<file path="src/rtl/mult_pkg.sv">
// -----------------------------------------------------------------------------
// mult_pkg
// Shared definitions for the shift-and-add multiplier (controller + datapath).
//
// Contents:
//   DEFAULT_WIDTH        default operand width in bits
//   SEL_HOLD/STEP/IDLE/DONE  encoding of the controller's 2-bit sel strobe
//   is_step / is_done    small decode helpers used by the datapath
// -----------------------------------------------------------------------------
package mult_pkg;

   localparam int unsigned DEFAULT_WIDTH = 8;

   localparam logic [1:0] SEL_HOLD = 2'b00;
   localparam logic [1:0] SEL_STEP = 2'b01;
   localparam logic [1:0] SEL_IDLE = 2'b10;
   localparam logic [1:0] SEL_DONE = 2'b11;

   function automatic logic is_step(input logic [1:0] sel);
      return sel == SEL_STEP;
   endfunction

   function automatic logic is_done(input logic [1:0] sel);
      return sel == SEL_DONE;
   endfunction

endpackage : mult_pkg

</file>
<file path="src/rtl/mult_shiftreg.sv">
// -----------------------------------------------------------------------------
// mult_shiftreg
// The {C,A,Q} register of the shift-and-add multiplier: C is the carry bit,
// A the accumulator (upper product half) and Q the multiplier, which fills
// with the lower product half as it is shifted out.
//
// Ports:
//   clk    in   system clock, rising edge
//   reset  in   asynchronous, active-low reset
//   load   in   load Q from b_in, clear A and C (highest priority)
//   sel    in   controller state strobe (hold/step/idle/done)
//   add    in   in a step cycle, add M into A
//   shift  in   shift {C,A,Q} right one bit
//   inbit  in   new value of C after a shift
//   m      in   multiplicand from the M register
//   b_in   in   multiplier operand
//   a      out  accumulator A
//   q      out  multiplier/low-product register Q
// -----------------------------------------------------------------------------
module mult_shiftreg
   import mult_pkg::*;
#(
   parameter int unsigned WIDTH = DEFAULT_WIDTH
) (
   input  logic             clk,
   input  logic             reset,
   input  logic             load,
   input  logic [1:0]       sel,
   input  logic             add,
   input  logic             shift,
   input  logic             inbit,
   input  logic [WIDTH-1:0] m,
   input  logic [WIDTH-1:0] b_in,
   output logic [WIDTH-1:0] a,
   output logic [WIDTH-1:0] q
);

   logic [WIDTH-1:0] a_q, a_d;
   logic [WIDTH-1:0] q_q, q_d;
   logic             c_q, c_d;
   logic [WIDTH:0]   sum;

   always_comb begin
      // One extra bit so the addition can never overflow.
      sum = {1'b0, a_q} + (add ? {1'b0, m} : '0);

      // NOTE: every next-state signal gets its hold value first, so no path
      // through the if-chain leaves it unassigned and no latch is inferred.
      a_d = a_q;
      q_d = q_q;
      c_d = c_q;

      if (load) begin
         a_d = '0;
         q_d = b_in;
         c_d = 1'b0;
      end else if (is_step(sel)) begin
         if (shift) begin
            // Add and shift in one cycle: the sum's carry lands in A's MSB,
            // the sum's LSB moves into Q's MSB and the old Q[0] is dropped.
            a_d = sum[WIDTH:1];
            q_d = {sum[0], q_q[WIDTH-1:1]};
            c_d = inbit;
         end else begin
            {c_d, a_d} = sum;
         end
      end else if (!is_done(sel) && shift) begin
         // Plain shift outside a step; the done state ignores shift entirely.
         a_d = {c_q, a_q[WIDTH-1:1]};
         q_d = {a_q[0], q_q[WIDTH-1:1]};
         c_d = inbit;
      end
   end

   // NOTE: state registers use non-blocking assignments so every flop samples
   // the pre-edge value of every other flop, independent of block order.
   always_ff @(posedge clk or negedge reset) begin
      if (!reset) begin
         a_q <= '0;
         q_q <= '0;
         c_q <= 1'b0;
      end else begin
         a_q <= a_d;
         q_q <= q_d;
         c_q <= c_d;
      end
   end

   assign a = a_q;
   assign q = q_q;

endmodule : mult_shiftreg

</file>
<file path="src/rtl/mult_datapath.sv">
// -----------------------------------------------------------------------------
// mult_datapath
// Shift-and-add multiplier datapath driven by the controller's strobes.
// Holds the multiplicand M, instantiates the {C,A,Q} shift register, returns
// Q[0] to the controller and captures the finished product with a one-cycle
// valid pulse on the rising edge of the controller's valid strobe.
//
// Ports:
//   clk            in   system clock, rising edge
//   reset          in   asynchronous, active-low reset
//   a_in           in   multiplicand, sampled on load
//   b_in           in   multiplier, sampled on load
//   load           in   load operands, clear A and C
//   sel            in   00 hold, 01 step, 10 idle, 11 done
//   add            in   in a step, add M into A
//   shift          in   shift {C,A,Q} right one bit
//   inbit          in   new C after a shift
//   valid          in   product complete
//   sign           out  Q[0], combinational, to the controller
//   product        out  registered {A,Q}
//   product_valid  out  one-cycle pulse when product is updated
// -----------------------------------------------------------------------------
module mult_datapath
   import mult_pkg::*;
#(
   parameter int unsigned WIDTH = DEFAULT_WIDTH
) (
   input  logic               clk,
   input  logic               reset,
   input  logic [WIDTH-1:0]   a_in,
   input  logic [WIDTH-1:0]   b_in,
   input  logic               load,
   input  logic [1:0]         sel,
   input  logic               add,
   input  logic               shift,
   input  logic               inbit,
   input  logic               valid,
   output logic               sign,
   output logic [2*WIDTH-1:0] product,
   output logic               product_valid
);

   logic [WIDTH-1:0]   m_q, m_d;
   logic [WIDTH-1:0]   a;
   logic [WIDTH-1:0]   q;
   logic [2*WIDTH-1:0] product_q, product_d;
   logic               product_valid_q, product_valid_d;
   logic               valid_prev_q, valid_prev_d;
   logic               capture;

   mult_shiftreg #(
      .WIDTH (WIDTH)
   ) u_shiftreg (
      .clk   (clk),
      .reset (reset),
      .load  (load),
      .sel   (sel),
      .add   (add),
      .shift (shift),
      .inbit (inbit),
      .m     (m_q),
      .b_in  (b_in),
      .a     (a),
      .q     (q)
   );

   // Capture uses {A,Q} as it stands before this edge.
   assign capture = is_done(sel) && valid;

   always_comb begin
      m_d             = load ? a_in : m_q;
      product_d       = capture ? {a, q} : product_q;
      // Pulse only on a rising valid so a held valid yields a single pulse.
      product_valid_d = capture && !valid_prev_q;
      // Tracks valid in every state, not just done.
      valid_prev_d    = valid;
   end

   always_ff @(posedge clk or negedge reset) begin
      if (!reset) begin
         m_q             <= '0;
         product_q       <= '0;
         product_valid_q <= 1'b0;
         valid_prev_q    <= 1'b0;
      end else begin
         m_q             <= m_d;
         product_q       <= product_d;
         product_valid_q <= product_valid_d;
         valid_prev_q    <= valid_prev_d;
      end
   end

   assign sign          = q[0];
   assign product       = product_q;
   assign product_valid = product_valid_q;

endmodule : mult_datapath

</file>
<file path="config.mk">
export PLATFORM = ihp-sg13g2
export DESIGN_NAME = mult_datapath
export DESIGN_NICKNAME = d
export VERILOG_FILES = /design/src/rtl/mult_pkg.sv /design/src/rtl/mult_shiftreg.sv /design/src/rtl/mult_datapath.sv
export SDC_FILE = /design/constraint.sdc
export NUM_CORES = 1
export LEC_CHECK = 0
export CORE_MARGIN = 35
export CORE_UTILIZATION = 45
export DETAILED_ROUTE_END_ITERATION = 12
export DONT_BUFFER_PORTS = 1
export SKIP_LAST_GASP = 1
export SLEW_MARGIN = 10
export SYNTH_ARGS = -nofsm -noshare
export SYNTH_HDL_FRONTEND = slang
export SYNTH_SLANG_ARGS = --single-unit
</file>
<file path="constraint.sdc">
create_clock -name clk -period 2 [get_ports clk]
set_input_delay 0.6 -clock clk [delete_from_list [all_inputs] [get_ports clk]]
set_output_delay 0.6 -clock clk [all_outputs]
set_load 0.02 [all_outputs]
</file>
<file path="ihp-sg13g2_excerpts/config.mk">
# Excerpt of ihp-sg13g2/config.mk
# A value set with ?= is a default, which the design's own settings replace.
export DONT_USE_CELLS += \
sg13g2_lgcp_1 \
sg13g2_sighold \
sg13g2_slgcp_1 \
sg13g2_dfrbp_2
export IO_PLACER_V ?= Metal2
export IO_PLACER_H ?= Metal3
export CORE_MARGIN ?= 17.5
export PLACE_DENSITY ?= 0.65
export MIN_ROUTING_LAYER    ?= Metal2
export MAX_ROUTING_LAYER    ?= Metal5
</file>
<file path="ihp-sg13g2_excerpts/tech.lef">
# Excerpt of ihp-sg13g2/lef/sg13g2_tech.lef
LAYER Metal2
  TYPE ROUTING ;
  DIRECTION VERTICAL ;
  PITCH 0.48 ;
  WIDTH 0.20 ;
END Metal2
LAYER Metal3
  TYPE ROUTING ;
  DIRECTION HORIZONTAL ;
  PITCH 0.42 ;
  WIDTH 0.20 ;
END Metal3
LAYER Metal4
  TYPE ROUTING ;
  DIRECTION VERTICAL ;
  PITCH 0.48 ;
  WIDTH 0.20 ;
END Metal4
LAYER Metal5
  TYPE ROUTING ;
  DIRECTION HORIZONTAL ;
  PITCH 0.42 ;
  WIDTH 0.20 ;
END Metal5
# Excerpt of ihp-sg13g2/lef/sg13g2_stdcell.lef
SITE CoreSite
  CLASS CORE ;
  SIZE 0.48 BY 3.78 ;
END CoreSite
</file>
<file path="ihp-sg13g2_excerpts/setRC.tcl">
# Excerpt of ihp-sg13g2/setRC.tcl
# Resistance in kohm and capacitance in pF, per um of wire. Final timing uses extracted values instead.
set_layer_rc -layer Metal2 -resistance 2.53519E-03 -capacitance 1.69121E-04
set_layer_rc -layer Metal3 -resistance 1.54329E-03 -capacitance 1.82832E-04
set_layer_rc -layer Metal4 -resistance 6.31424E-04 -capacitance 1.66454E-04
set_layer_rc -layer Metal5 -resistance 6.84051E-04 -capacitance 8.57431E-05
set_wire_rc -signal -resistance 2.07259E-03 -capacitance 1.73072E-04
set_wire_rc -clock -resistance 2.48603E-03 -capacitance 1.44812E-04
</file>
<file path="ihp-sg13g2_excerpts/cells.lib">
/* Parts of the Liberty data used for synthesis and timing (excerpt, values as in the source). It
   holds, for a selection of cell families, the type with the most instances after synthesis of the
   first run. It also covers part of the worst setup path after synthesis of the first run. Some of
   that path's arcs have their delay table, in full. Everything else is left out. */
/* ihp-sg13g2/lib/sg13g2_stdcell_typ_1p20V_25C.lib */
library (sg13g2_stdcell_typ_1p20V_25C) {
  delay_model : table_lookup;
  capacitive_load_unit (1,pf);
  leakage_power_unit : "1pW";
  time_unit : "1ns";
  voltage_unit : "1V";
  nom_temperature : 25;
  nom_voltage : 1.2;
  operating_conditions (sg13g2_stdcell_typ_1p20V_25C) {
    process : 1;
    temperature : 25;
    voltage : 1.2;
  }
  lu_table_template (TIMING_DELAY_7x7ds1) {
    variable_1 : input_net_transition;
    variable_2 : total_output_net_capacitance;
  }
  cell (sg13g2_a21oi_1) {
    area : 9.072;
    cell_leakage_power : 114.477;
    pin (Y) {
      direction : "output";
      function : "!((A1*A2)+B1)";
    }
    pin (A1) {
      direction : "input";
      capacitance : 0.00301392;
      rise_capacitance : 0.00298592;
      fall_capacitance : 0.00304192;
    }
    pin (A2) {
      direction : "input";
      capacitance : 0.00304949;
      rise_capacitance : 0.00309582;
      fall_capacitance : 0.00300316;
    }
    pin (B1) {
      direction : "input";
      capacitance : 0.00287829;
      rise_capacitance : 0.0029488;
      fall_capacitance : 0.00280779;
    }
  }
  cell (sg13g2_buf_4) {
    area : 14.5152;
    pin (X) {
      direction : "output";
      function : "A";
      timing () {
        related_pin : "A";
        timing_sense : positive_unate;
        timing_type : combinational;
        cell_rise (TIMING_DELAY_7x7ds1) {
          index_1 ("0.0186, 0.0966, 0.174, 0.3294, 0.6408, 1.263, 2.5074");
          index_2 ("0.001, 0.0936, 0.156, 0.2592, 0.432, 0.72, 1.2");
          values ( \
            "0.0708627, 0.146472, 0.190494, 0.262318, 0.382614, 0.582578, 0.915767", \
            "0.112562, 0.189354, 0.233147, 0.305124, 0.425221, 0.625319, 0.958699", \
            "0.142069, 0.221334, 0.264958, 0.336668, 0.456993, 0.657009, 0.989728", \
            "0.186016, 0.270647, 0.313167, 0.384914, 0.504516, 0.704125, 1.03711", \
            "0.250398, 0.343617, 0.387176, 0.458528, 0.576566, 0.774763, 1.10751", \
            "0.343592, 0.452729, 0.497676, 0.567669, 0.685707, 0.882699, 1.21466", \
            "0.476174, 0.609273, 0.659483, 0.731131, 0.84833, 1.04444, 1.3752" \
          );
        }
      }
    }
    pin (A) {
      direction : "input";
      capacitance : 0.00370215;
      rise_capacitance : 0.0038592;
      fall_capacitance : 0.00354511;
    }
  }
  cell (sg13g2_dfrbpq_1) {
    area : 48.9888;
    cell_leakage_power : 510.516;
    pin (Q) {
      direction : "output";
      function : "IQ";
    }
    pin (CLK) {
      direction : "input";
      capacitance : 0.00276968;
      rise_capacitance : 0.00296935;
      fall_capacitance : 0.00253673;
    }
    pin (D) {
      direction : "input";
      capacitance : 0.00141962;
      rise_capacitance : 0.00140953;
      fall_capacitance : 0.00142972;
    }
    pin (RESET_B) {
      direction : "input";
      capacitance : 0.00508666;
      rise_capacitance : 0.00509659;
      fall_capacitance : 0.00507838;
    }
    ff (IQ,IQN) {
      clear : "RESET_B'";
      clocked_on : "CLK";
      next_state : "D";
    }
  }
  cell (sg13g2_mux2_1) {
    area : 18.144;
    cell_leakage_power : 246.339;
    pin (X) {
      direction : "output";
      function : "(!S*A0)+(S*A1)";
    }
    pin (A0) {
      direction : "input";
      capacitance : 0.00278055;
      rise_capacitance : 0.00282301;
      fall_capacitance : 0.00273808;
    }
    pin (A1) {
      direction : "input";
      capacitance : 0.00288461;
      rise_capacitance : 0.0029269;
      fall_capacitance : 0.00284232;
    }
    pin (S) {
      direction : "input";
      capacitance : 0.00505031;
      rise_capacitance : 0.00509659;
      fall_capacitance : 0.00500403;
    }
  }
  cell (sg13g2_nand2_1) {
    area : 7.2576;
    cell_leakage_power : 81.2456;
    pin (Y) {
      direction : "output";
      function : "!(A*B)";
    }
    pin (A) {
      direction : "input";
      capacitance : 0.00288593;
      rise_capacitance : 0.00292764;
      fall_capacitance : 0.00284422;
    }
    pin (B) {
      direction : "input";
      capacitance : 0.00297812;
      rise_capacitance : 0.00309603;
      fall_capacitance : 0.0028602;
    }
  }
  cell (sg13g2_nand2b_1) {
    area : 9.072;
    pin (Y) {
      direction : "output";
      function : "!(!A_N*B)";
      timing () {
        related_pin : "B";
        timing_sense : negative_unate;
        timing_type : combinational;
        cell_fall (TIMING_DELAY_7x7ds1) {
          index_1 ("0.0186, 0.0966, 0.174, 0.3294, 0.6408, 1.263, 2.5074");
          index_2 ("0.001, 0.0234, 0.039, 0.0648, 0.108, 0.18, 0.3");
          values ( \
            "0.0378554, 0.132506, 0.196462, 0.302053, 0.478916, 0.773413, 1.26427", \
            "0.0611691, 0.167966, 0.232847, 0.338875, 0.515902, 0.81089, 1.30158", \
            "0.0754259, 0.198831, 0.266945, 0.37446, 0.551809, 0.846785, 1.33795", \
            "0.0940075, 0.24977, 0.326231, 0.441276, 0.622631, 0.918241, 1.40941", \
            "0.118875, 0.329258, 0.423382, 0.556032, 0.754215, 1.0608, 1.55492", \
            "0.15409, 0.447406, 0.570418, 0.737968, 0.97323, 1.31611, 1.83709", \
            "0.205912, 0.609021, 0.783527, 1.00924, 1.31097, 1.72908, 2.32408" \
          );
        }
      }
    }
    pin (A_N) {
      direction : "input";
      capacitance : 0.00224218;
      rise_capacitance : 0.0022721;
      fall_capacitance : 0.00221226;
    }
    pin (B) {
      direction : "input";
      capacitance : 0.00302537;
      rise_capacitance : 0.00314371;
      fall_capacitance : 0.00290704;
    }
  }
  cell (sg13g2_nor4_1) {
    area : 10.8864;
    pin (Y) {
      direction : "output";
      function : "!(A+B+C+D)";
      timing () {
        related_pin : "D";
        timing_sense : negative_unate;
        timing_type : combinational;
        cell_rise (TIMING_DELAY_7x7ds1) {
          index_1 ("0.0186, 0.0966, 0.174, 0.3294, 0.6408, 1.263, 2.5074");
          index_2 ("0.001, 0.0234, 0.039, 0.0648, 0.108, 0.18, 0.3");
          values ( \
            "0.0712824, 0.340684, 0.524092, 0.827121, 1.33399, 2.17858, 3.58569", \
            "0.0957404, 0.36616, 0.550425, 0.854404, 1.36177, 2.2068, 3.61504", \
            "0.114737, 0.393262, 0.577371, 0.881373, 1.38924, 2.23396, 3.64324", \
            "0.142229, 0.450934, 0.636209, 0.939482, 1.44672, 2.29249, 3.70033", \
            "0.181979, 0.553765, 0.752806, 1.06226, 1.56895, 2.41377, 3.82111", \
            "0.239627, 0.705366, 0.941185, 1.28362, 1.81035, 2.65385, 4.05714", \
            "0.326447, 0.919395, 1.21411, 1.62979, 2.23262, 3.13332, 4.55137" \
          );
        }
      }
    }
    pin (A) {
      direction : "input";
      capacitance : 0.00298675;
      rise_capacitance : 0.0029524;
      fall_capacitance : 0.00302109;
    }
    pin (B) {
      direction : "input";
      capacitance : 0.003003;
      rise_capacitance : 0.00299387;
      fall_capacitance : 0.00301212;
    }
    pin (C) {
      direction : "input";
      capacitance : 0.00297233;
      rise_capacitance : 0.00298617;
      fall_capacitance : 0.00295848;
    }
    pin (D) {
      direction : "input";
      capacitance : 0.00283259;
      rise_capacitance : 0.00292446;
      fall_capacitance : 0.00274073;
    }
  }
  cell (sg13g2_o21ai_1) {
    area : 9.072;
    cell_leakage_power : 126.64;
    pin (Y) {
      direction : "output";
      function : "!((A1+A2)*B1)";
    }
    pin (A1) {
      direction : "input";
      capacitance : 0.00337155;
      rise_capacitance : 0.00346418;
      fall_capacitance : 0.00327892;
    }
    pin (A2) {
      direction : "input";
      capacitance : 0.0033406;
      rise_capacitance : 0.00352754;
      fall_capacitance : 0.00315366;
    }
    pin (B1) {
      direction : "input";
      capacitance : 0.00320963;
      rise_capacitance : 0.00329962;
      fall_capacitance : 0.00311964;
    }
  }
}
</file>
======== After elaboration in Yosys (flattened, before gate mapping) ========
Index checks and enable logic that the tools add are counted.
storage, ports and cells
  output and inout port bits .............. 18
  register bits after elaboration ......... 43
  input bits .............................. 25
  word-level logic and storage cells ...... 31
operators by class
  muxes and demuxes ....................... 13
  $add $sub $neg .......................... 1
  equality and inequality tests ........... 3
  reductions and logical operators ........ 7
operators with widths
  cell                count
  $mux 8              9
  $add 8x9->9         1
  $mux 1              4
  $logic_and 1x1->1   3
  $ne 3x3->1 const B  1
  $reduce_bool 3->1   1
  $eq 2x1->1 const B  1
  $eq 2x2->1 const B  1
  $logic_not 1->1     2
  $reduce_and 2->1    1

======== Depth between registers and ports, before layout ========
Gate-level depths: netlist of the first run.
  depth in word-level cells ............... 6
  gate-level depth with buffers ........... 10
  depth with buffers taken out ............ 9

======== Modules after synthesis ========
From an unflattened synthesis of the first run, not the netlist that was laid out.
second synthesis, totals
  cells, all modules ...................... 320
  area total of the unflattened synthesis .. 5027.4 µm²
modules (own cells, without submodules)
  module         area an instance (µm²)  instances  cells each  sequential area each (µm²)
  mult_shiftreg  3256.5                  1          265         832.8
  mult_datapath  1770.9                  1          55          1273.7

======== Worst setup path before layout of the first run ========
OpenSTA, ideal clock, no wires.
  path type ............................... input -> register
  from .................................... in add
  to ...................................... reg u_shiftreg.a_q[5], in the netlist u_shiftreg.a[5]
  setup slack ............................. 0.313 ns
  data arrival time ....................... 1.570 ns
  data required time ...................... 1.883 ns
  setup time .............................. 0.117 ns
  stages .................................. 10
  buffers on the path ..................... 1
  path through ............................ buf_4 > inv_1 > nor2_1 > nand2b_1 > nor4_1 > nor3_1 > a21oi_1 > mux2_1 > nor4_1 > a21o_1
on the way
  cells in the longest elaborated chain, start to end .. 5
RTL lines
  element               line                 text
  from (decl)           mult_datapath.sv:34  input logic add,
  $mux 8                mult_shiftreg.sv:45  sum = {1'b0, a_q} + (add ? {1'b0, m} : '0);
  $add 8x9->9           mult_shiftreg.sv:45
  $mux 8                mult_shiftreg.sv:58  if (shift) begin
  $mux 8                mult_shiftreg.sv:57  end else if (is_step(sel)) begin
  $mux 8                mult_shiftreg.sv:53  if (load) begin
  to (signal assigned)  mult_shiftreg.sv:79  a_q <= '0;
  to (signal assigned)  mult_shiftreg.sv:83  a_q <= a_d;
  to (decl)             mult_shiftreg.sv:38  logic [WIDTH-1:0] a_q, a_d;
Every way passes these cells.
A chain may end at the register's enable or synchronous reset.

======== Worst setup path in the final report of the first run ========
  from .................................... reg m_q[0]
  to ...................................... reg u_shiftreg.a_q[6], in the netlist u_shiftreg.a[6]
on the way
  cells in the longest elaborated chain, start to end .. 5
RTL lines
  element                 line                 text
  from (decl)             mult_datapath.sv:43  logic [WIDTH-1:0] m_q, m_d;
  from (signal assigned)  mult_datapath.sv:86  m_q <= m_d;
  $mux 8                  mult_shiftreg.sv:45
  $add 8x9->9             mult_shiftreg.sv:45
  $mux 8                  mult_shiftreg.sv:58
  $mux 8                  mult_shiftreg.sv:57
  $mux 8                  mult_shiftreg.sv:53
Every way passes these cells.

======== Use of the excerpt's cells after synthesis of the first run ========
instances and area
  cell              count  area (µm²)
  dfrbpq_1          43     2106.5
  nand2_1           29     210.5
  o21ai_1           27     244.9
  mux2_1            25     453.6
  a21oi_1           25     226.8
  nor4_1            7      76.2
  buf_4             4      58.1
  nand2b_1          4      36.3
  other types (26)  115    1224.6
  total             279    4637.5

======== Slew, load and delay along the worst setup path after synthesis of the first run ========
OpenSTA, ideal clock, no wires.
launch
  path type ............................... input -> register
  arrival at the input port ............... 0.6000 ns
arc by arc
  cell      arc      edge in and out  input transition (ns)  fanout  load capacitance (pF)  arc delay (ns)  output arrival (ns)
  buf_4     A to X   rise to rise     0.0000                 8       0.0229                 0.0787          0.6787
  inv_1     A to Y   rise to fall     0.0393                 7       0.0210                 0.0778          0.7565
  nor2_1    B to Y   fall to rise     0.0717                 2       0.0057                 0.0808          0.8373
  nand2b_1  B to Y   rise to fall     0.0746                 1       0.0027                 0.0626          0.9000
  nor4_1    D to Y   fall to rise     0.0368                 1       0.0030                 0.1007          1.0007
  nor3_1    A to Y   rise to fall     0.1206                 1       0.0030                 0.0712          1.0718
  a21oi_1   A2 to Y  fall to rise     0.0448                 3       0.0111                 0.1245          1.1964
  mux2_1    S to X   rise to fall     0.1235                 1       0.0027                 0.1845          1.3809
  nor4_1    D to Y   fall to rise     0.0350                 1       0.0027                 0.0968          1.4777
  a21o_1    B1 to X  rise to rise     0.1110                 1       0.0014                 0.0922          1.5698
at the end point
  data arrival time ....................... 1.5698 ns
  data required time ...................... 1.8832 ns
  setup slack ............................. 0.3134 ns

==> results.md, run 1 <==
- Syn-to-layout area delta: 0.196%
- Violation count after the first detailed-route iteration: 99
- Placement Rows: 26
- Leak: 0.351 uW
- Count of cells along the worst register-to-register path: 9
- Setup violation total in the final timing report: 0
- Pins over their fanout limit: 0
- Number of different library cells in the post-synthesis netlist: 34
- R2R setup slack: 0.18 ns
- Bufs and invs on worst path: 0
- Clock sink total: 43
- Clk root buf: sg13g2_buf_4
- Average cell area after synthesis: 16.6 um^2
- Critical path class: register to register
- Beginning of the worst register-to-register path: m_q[0]
- Launching instance or port of the critical path: m_q[0]
- Fin nets: 309
- Overall global routing resource usage: 0.0416
- Via total after detailed routing: 1962
- Mean number of vias per cell: 6.84
- Resized Gates After CTS: 0
- Signal arrival time at the worst endpoint: 1.94 ns
- Number of hold violations in the final report: 0
- Count of inserted antenna diode cells: 0
- Dominant delay contributor by cell family on the critical path: compound AO/OA/AOI/OAI gates
- Wirelength, routed: 9000 um
- Setup repair after global routing missed its margin: no
- Number of cells produced by synthesis: 279
- Final period utilization: 0.912
- Syn. warnings: 1
- Max Cap Violations: 0
- End point of the most critical hold path: product_valid
- Clock tree from TritonCTS: done
- Transition time at the pin with the least slew margin: 0.350 ns
- Cell area after synthesis: 4640 um^2
- Leading area contributor after synthesis: sg13g2_dfrbpq_1
- Biggest fanout along the worst timing path: 7
- Run status: finished clean
- H-tree lvl count: 3
- Sequential element share of the synthesized area: 0.454
- Num CTS Buffers: 9
- Post-synthesis sequential element count: 43
- Crit-path max cell delay: 0.35 ns
- DIE AREA: 29400 um^2
- Type of destination of the critical path: register
- Most common flop cell mapped by yosys: sg13g2_dfrbpq_1
- Highest Clock Rate: 548 MHz
- Count of input and output buffers: 0
- Core outline area: 9950 um^2
- Horizontal die dimension: 172 um
- Area share of the leading cell type in the synthesized netlist: 0.454
- Endpoint of the lowest-slack register-to-register path: u_shiftreg.a[6]
- CP cell instances: a21oi_2 -> o21ai_1 -> a221oi_1 -> nor3_2 -> nand2b_2 -> a221oi_1 -> a21oi_1 -> or3_1 -> a21oi_2
- Final Hold Slack: 0.245 ns
- Slew HR: 0.861
- Max-slew violations: 0
- Die height: 172 um
- CTS hold repair buffers: 0
- Share of final-layout standard cells stronger than drive strength 1: 0.0592
- Worst vdd ir: 3.04 mV
- Synthesized Nets: 304
- Fillers: 600
- Fin Setup TNS: 0 ns
- HPWL after DPL: 6660 um
- Max Root-Sink Buffers: 2
- Latest clock arrival within the worst-skew pair: 0.23 ns
- Hold wc startpoint: valid_prev_q
- Buffer count from post-CTS setup fixing: 0
- Total iterations of the first detailed-routing run: 4
- Largest net degree at the start of global routing: 44
- Worst hold stages: 1
- Wirelength per Cell: 31.3 um
- Routability-driven placement congestion ratio: 0.489
- Number of antenna violations at the first check in global routing: 0
- Initial core utilization: 0.466
- Antenna Violating Nets Remaining: 0
- Post-route clock skew: 0.00792 ns
- Most common cell in the synthesized netlist: sg13g2_dfrbpq_1
- CTS clk-pin slew, worst paths: 0.05 ns
- Most instantiated cells after synthesis: sg13g2_dfrbpq_1 (43), sg13g2_nand2_1 (29), sg13g2_o21ai_1 (27)
- First-pass GRT wire length: 13600 um
- Cell Pwr Density: 422 nW/um^2
- Top cells by area in the synthesized netlist: sg13g2_dfrbpq_1 (45%), sg13g2_mux2_1 (9.8%), sg13g2_o21ai_1 (5.3%), sg13g2_a21oi_1 (4.9%), sg13g2_nand2_1 (4.5%)
- CP Data Required Time: 2.11 ns
- Congestion Overflow GR: 0
- # Taps: 0
- Standard cell with the maximum stage delay on the critical path: sg13g2_a221oi_1
- Io pins: 43
- CP startpoint kind: register
- Post-route minimum period: 1.82 ns
- Number of global-route vias before repair: 1996
- Number of remaining DRC errors: 0
- Hold Crit Class: register to register
[registers in the layout, summed over array words and instances, names as in the netlist]
name and count:
u_shiftreg.q 8, product_valid 1, product 16, valid_prev_q 1
u_shiftreg.a 8, m_q 8, u_shiftreg.c_q 1
[cell type report]
cell class / count / area, um^2 / area share
Inverter: 8 / 56.2 / 0.0121
Sequential cell: 43 / 2110 / 0.453
Clock inverter: 5 / 27.2 / 0.00586
Timing Repair Buffer: 12 / 88.9 / 0.0191
Clock buffer: 9 / 131 / 0.0281
Multi-Input combinational cell: 210 / 2240 / 0.481
[per-layer routing]
| metal | vias to the layer above | routed length, um | part of all wire | track usage |
|---|---|---|---|---|
| Metal1 | 1019 | - | - | - |
| Metal2 | 915 | 4920 | 0.55 | 0.106 |
| Metal3 | 28 | 3890 | 0.43 | 0.0639 |
| Metal4 | 0 | 175 | 0.019 | 0.000609 |
| Metal5 | - | 0 | 0 | 0 |
[worst max path at each step]
stage | depth (start not counted) | end | slack [ns]
final | 9 | u_shiftreg.a[6] | 0.18
after global routing | 9 | u_shiftreg.a[6] | 0.05
after CTS | 9 | u_shiftreg.a[6] | 0.19
after detailed placement | 9 | u_shiftreg.a[6] | 0.22
after global placement | 9 | u_shiftreg.a[5] | 0.27
after floorplan | 10 | u_shiftreg.a[5] | 0.31
[cells by family after synthesis]
group	count (synthesis)	synth area share
simple gates	109	0.208
compound gates	63	0.134
flops	43	0.454
mux	27	0.106
buf+inv	26	0.0634
xor+xnor	11	0.0344
[worst register-to-register path, stage delays in order, from the launching register on]
cell             delay, ns
sg13g2_dfrbpq_1       0.24
sg13g2_a21oi_2        0.08
sg13g2_o21ai_1        0.13
sg13g2_a221oi_1       0.35
sg13g2_nor3_2         0.13
sg13g2_nand2b_2       0.14
sg13g2_a221oi_1       0.27
sg13g2_a21oi_1        0.14
sg13g2_or3_1          0.17
sg13g2_a21oi_2        0.07
[stage by stage]
stage,setup WS (ns),area (um^2),std cells,power [uW],util
floorplan,0.313,4640,279,1570,-
CTS,0.193,4650,287,1980,0.467
detailed placement,0.221,4490,273,1610,0.451
global placement,0.267,4490,273,1610,0.451
global route,0.0518,4650,287,2040,0.467
finish,0.177,4650,287,1960,0.467
[placed cells by master (no fill, tap or decap), drive strengths merged, types with 2 or more instances in the layout]
cell / n
nand3b: 4
a221oi: 5
mux2: 27
nand3: 10
inv: 13
a22oi: 2
xor2: 2
nor4: 7
buf: 21
xnor2: 9
dfrbpq: 43
or2: 4
nand2b: 5
o21ai: 27
nand4: 2
nand2: 29
and2: 16
nor2: 19
a21o: 2
nor3: 7
nor2b: 2
a21oi: 27
[power by group]
part	internal, uW	switching, uW	total, uW
registers	1280	95.4	1380
clock network	173	197	370
logic	113	98.0	211
Power figures use the tool's default switching activity.
==> run 2, diff against run 1 <==
--- a/config.mk
+++ b/config.mk
@@ -5,6 +5,7 @@
 export SDC_FILE = /design/constraint.sdc
 export NUM_CORES = 1
 export LEC_CHECK = 0
+export ABC_AREA = 1
 export CORE_MARGIN = 35
 export CORE_UTILIZATION = 45
 export DETAILED_ROUTE_END_ITERATION = 12
==> results.md, run 2 <==
- Pins over their fanout limit: 0
- Run status: finished clean
- CTS hold repair buffers: 0
- # Taps: 0
- Critical path class: input port to register
- Max Cap Violations: 0
- Length of routed Metal4 wiring: 103 um
- Transition time at the pin with the least slew margin: 0.314 ns
- Fin Setup TNS: 0 ns
- Number of different library cells in the post-synthesis netlist: 21
- Setup violation total in the final timing report: 0
- Routability-driven placement congestion ratio: 0.482
- Die height: 163 um
- Horizontal die dimension: 163 um
- Synthesized Nets: 268
- Syn. warnings: 1
- Switching portion of total power: 0.188
- Combinational fraction of design power: 0.073
- Average cell area after synthesis: 15.9 um^2
- Congestion Overflow GR: 0
- CP Data Required Time: 2.09 ns
- Mean number of vias per cell: 6.21
- Overall Power: 1850 uW
- Summed area of non-filler cells in the final layout: 4010 um^2
- Initial core utilization: 0.481
- Most instantiated cells after synthesis: sg13g2_nand2_1 (47), sg13g2_dfrbpq_1 (43), sg13g2_o21ai_1 (33)
- Share of total power in the clock network: 0.201
- Most repeated library cell on the critical path: sg13g2_nand2_2
- Most common cell in the synthesized netlist: sg13g2_nand2_1
- Worst vdd ir: 2.67 mV
- Bufs and invs on worst path: 0
- Metal2 wire length: 3910 um
- Share of total power in sequential cells: 0.725
- H-tree lvl count: 3
- Flip-flop count of the largest register, all copies and words added: 16
- Endpoint of the lowest-slack register-to-register path: u_shiftreg.a[5]
- Number of hold violations in the final report: 0
- Top cells by area in the synthesized netlist: sg13g2_dfrbpq_1 (55%), sg13g2_nand2_1 (8.8%), sg13g2_o21ai_1 (7.8%), sg13g2_nand3_1 (4.2%), sg13g2_inv_1 (4.0%)
- Instance area after placement: 3850 um^2
- CP startpoint kind: input port
- Latest clock arrival within the worst-skew pair: 0.23 ns
- Dominant delay contributor by cell family on the critical path: simple AND/OR/NAND/NOR gates
- Hold Crit Class: register to register
- Cell Int Power: 1500 uW
- Clk root buf: sg13g2_buf_4
- HPWL after DPL: 5710 um
- Max Root-Sink Buffers: 2
- CP cell instances: nand3_1 -> o21ai_1 -> nand2_1 -> nand2_2 -> nand2_2 -> nand2_2 -> nand2_2 -> nand2_2 -> nand2_2 -> nand2_2 -> xor2_1 -> nand2_1 -> nand2_1 -> nand2_1 -> o21ai_1
- Resized Gates After CTS: 0
- Clock tree from TritonCTS: done
- Cell area after synthesis: 3860 um^2
- Highest Clock Rate: 622 MHz
- Total iterations of the first detailed-routing run: 4
- Worst hold stages: 1
- Number of antenna violations at the first check in global routing: 0
- Slew HR: 0.875
- Post-synthesis sequential element count: 43
- Cell Pwr Density: 461 nW/um^2
- Area share of the leading cell type in the synthesized netlist: 0.546
- Core outline area: 8010 um^2
- First-pass GRT wire length: 11400 um
- Placement Rows: 23
- Most common flop cell mapped by yosys: sg13g2_dfrbpq_1
- End point of the most critical hold path: product_valid
- DIE AREA: 26400 um^2
- Post-route minimum period: 1.61 ns
- Buffer count from post-CTS setup fixing: 0
- Sequential element share of the synthesized area: 0.546
- Fin nets: 278
- Overall global routing resource usage: 0.0396
- Violation count after the first detailed-route iteration: 65
- Leading cell types in the layout, fill and taps excluded: sg13g2_nand2_1 (47), sg13g2_dfrbpq_1 (43), sg13g2_inv_1 (33), sg13g2_o21ai_1 (33), sg13g2_nand3_1 (18)
- Signal arrival time at the worst endpoint: 1.70 ns
- Hold wc startpoint: valid_prev_q
- Metal3 wire length: 3360 um
- Setup repair after global routing missed its margin: no
- Net switching power: 348 uW
- Final period utilization: 0.804
- Count of inserted antenna diode cells: 0
- Leak: 0.264 uW
- Io pins: 43
- Wirelength, routed: 7370 um
- Via total after detailed routing: 1589
- Number of global-route vias before repair: 1689
- Type of destination of the critical path: register
- R2R setup slack: 0.51 ns
- Count of input and output buffers: 0
- Max-slew violations: 0
- Number of remaining DRC errors: 0
- Biggest fanout along the worst timing path: 15
- Beginning of the worst register-to-register path: u_shiftreg.a[0]
- Largest net degree at the start of global routing: 44
- Crit-path max cell delay: 0.17 ns
- Most common cell after layout, fill and taps aside: sg13g2_nand2_1
- Utilization of the core after routing: 0.500
- CTS clk-pin slew, worst paths: 0.05 ns
- Leading area contributor after synthesis: sg13g2_dfrbpq_1
- Num CTS Buffers: 9
- Wirelength per Cell: 28.8 um
- Number of cells produced by synthesis: 243
- Fillers: 483
- Antenna Violating Nets Remaining: 0
- Share of final-layout standard cells stronger than drive strength 1: 0.0820
- Standard cell with the maximum stage delay on the critical path: sg13g2_o21ai_1
- Count of cells along the worst register-to-register path: 15
- Syn-to-layout area delta: 3.86%
- Clock sink total: 43
- Post-route clock skew: 0.00534 ns
[run 2: cell count changes after synthesis, moves of 7 or more]
cell / previous run / this run
sg13g2_a22oi_1: 2 / 9
sg13g2_mux2_1: 25 / 7
sg13g2_nand3_1: 10 / 18
sg13g2_nand2_2: 0 / 10
sg13g2_nor2_1: 19 / 7
sg13g2_xnor2_1: 9 / 0
sg13g2_inv_1: 7 / 28
sg13g2_nor4_1: 7 / 0
sg13g2_a21oi_1: 25 / 10
sg13g2_nand2_1: 29 / 47
sg13g2_and2_1: 16 / 1
[run 2: how the worst max path moves through the flow]
stage,startpoint,to,slack (ns),depth (start not counted)
floorplan,add,u_shiftreg.a[7],0.29,17
global placement,add,u_shiftreg.a[7],0.21,17
detailed placement,add,u_shiftreg.a[5],0.17,15
CTS,add,u_shiftreg.a[5],0.41,15
global route,add,u_shiftreg.a[7],0.27,17
finish,add,u_shiftreg.a[5],0.39,15
[run 2: kinds of logic after synthesis]
| logic type | count (synthesis) | synth area share |
|---|---|---|
| xor+xnor | 6 | 0.0226 |
| mux | 7 | 0.0329 |
| buf+inv | 37 | 0.0569 |
| compound gates | 55 | 0.137 |
| simple gates | 95 | 0.205 |
| flops | 43 | 0.546 |
[run 2: through the flow]
stage	setup WS, ns	cells	hold WS [ns]
finish	0.392	256	0.236
global route	0.273	256	0.236
CTS	0.406	256	0.236
detailed placement	0.168	242	0.223
global placement	0.210	242	0.222
floorplan	0.290	243	0.219
[run 2: final cells by class]
class / count / area, um^2 / share of cell area
flip-flops and latches: 43 / 2110 / 0.526
multi-input cells: 163 / 1530 / 0.382
inverters: 28 / 152 / 0.0380
clock buffers: 9 / 131 / 0.0326
repair buffers: 8 / 58.1 / 0.0145
clock inverters: 5 / 27.2 / 0.00679
[run 2: layer usage]
metal	vias up	share of wire	track usage
Metal1	860	-	-
Metal2	711	0.53	0.0952
Metal3	18	0.46	0.0661
Metal4	0	0.014	0
Metal5	-	0	0
[run 2: power by group through the flow]
stage	Sequential [uW]	Clock, uW	Combinational (uW)
global route	1350	414	156
floorplan	1340	0	117
finish	1340	372	136
global placement	1360	0	133
detailed placement	1360	0	135
CTS	1350	383	136
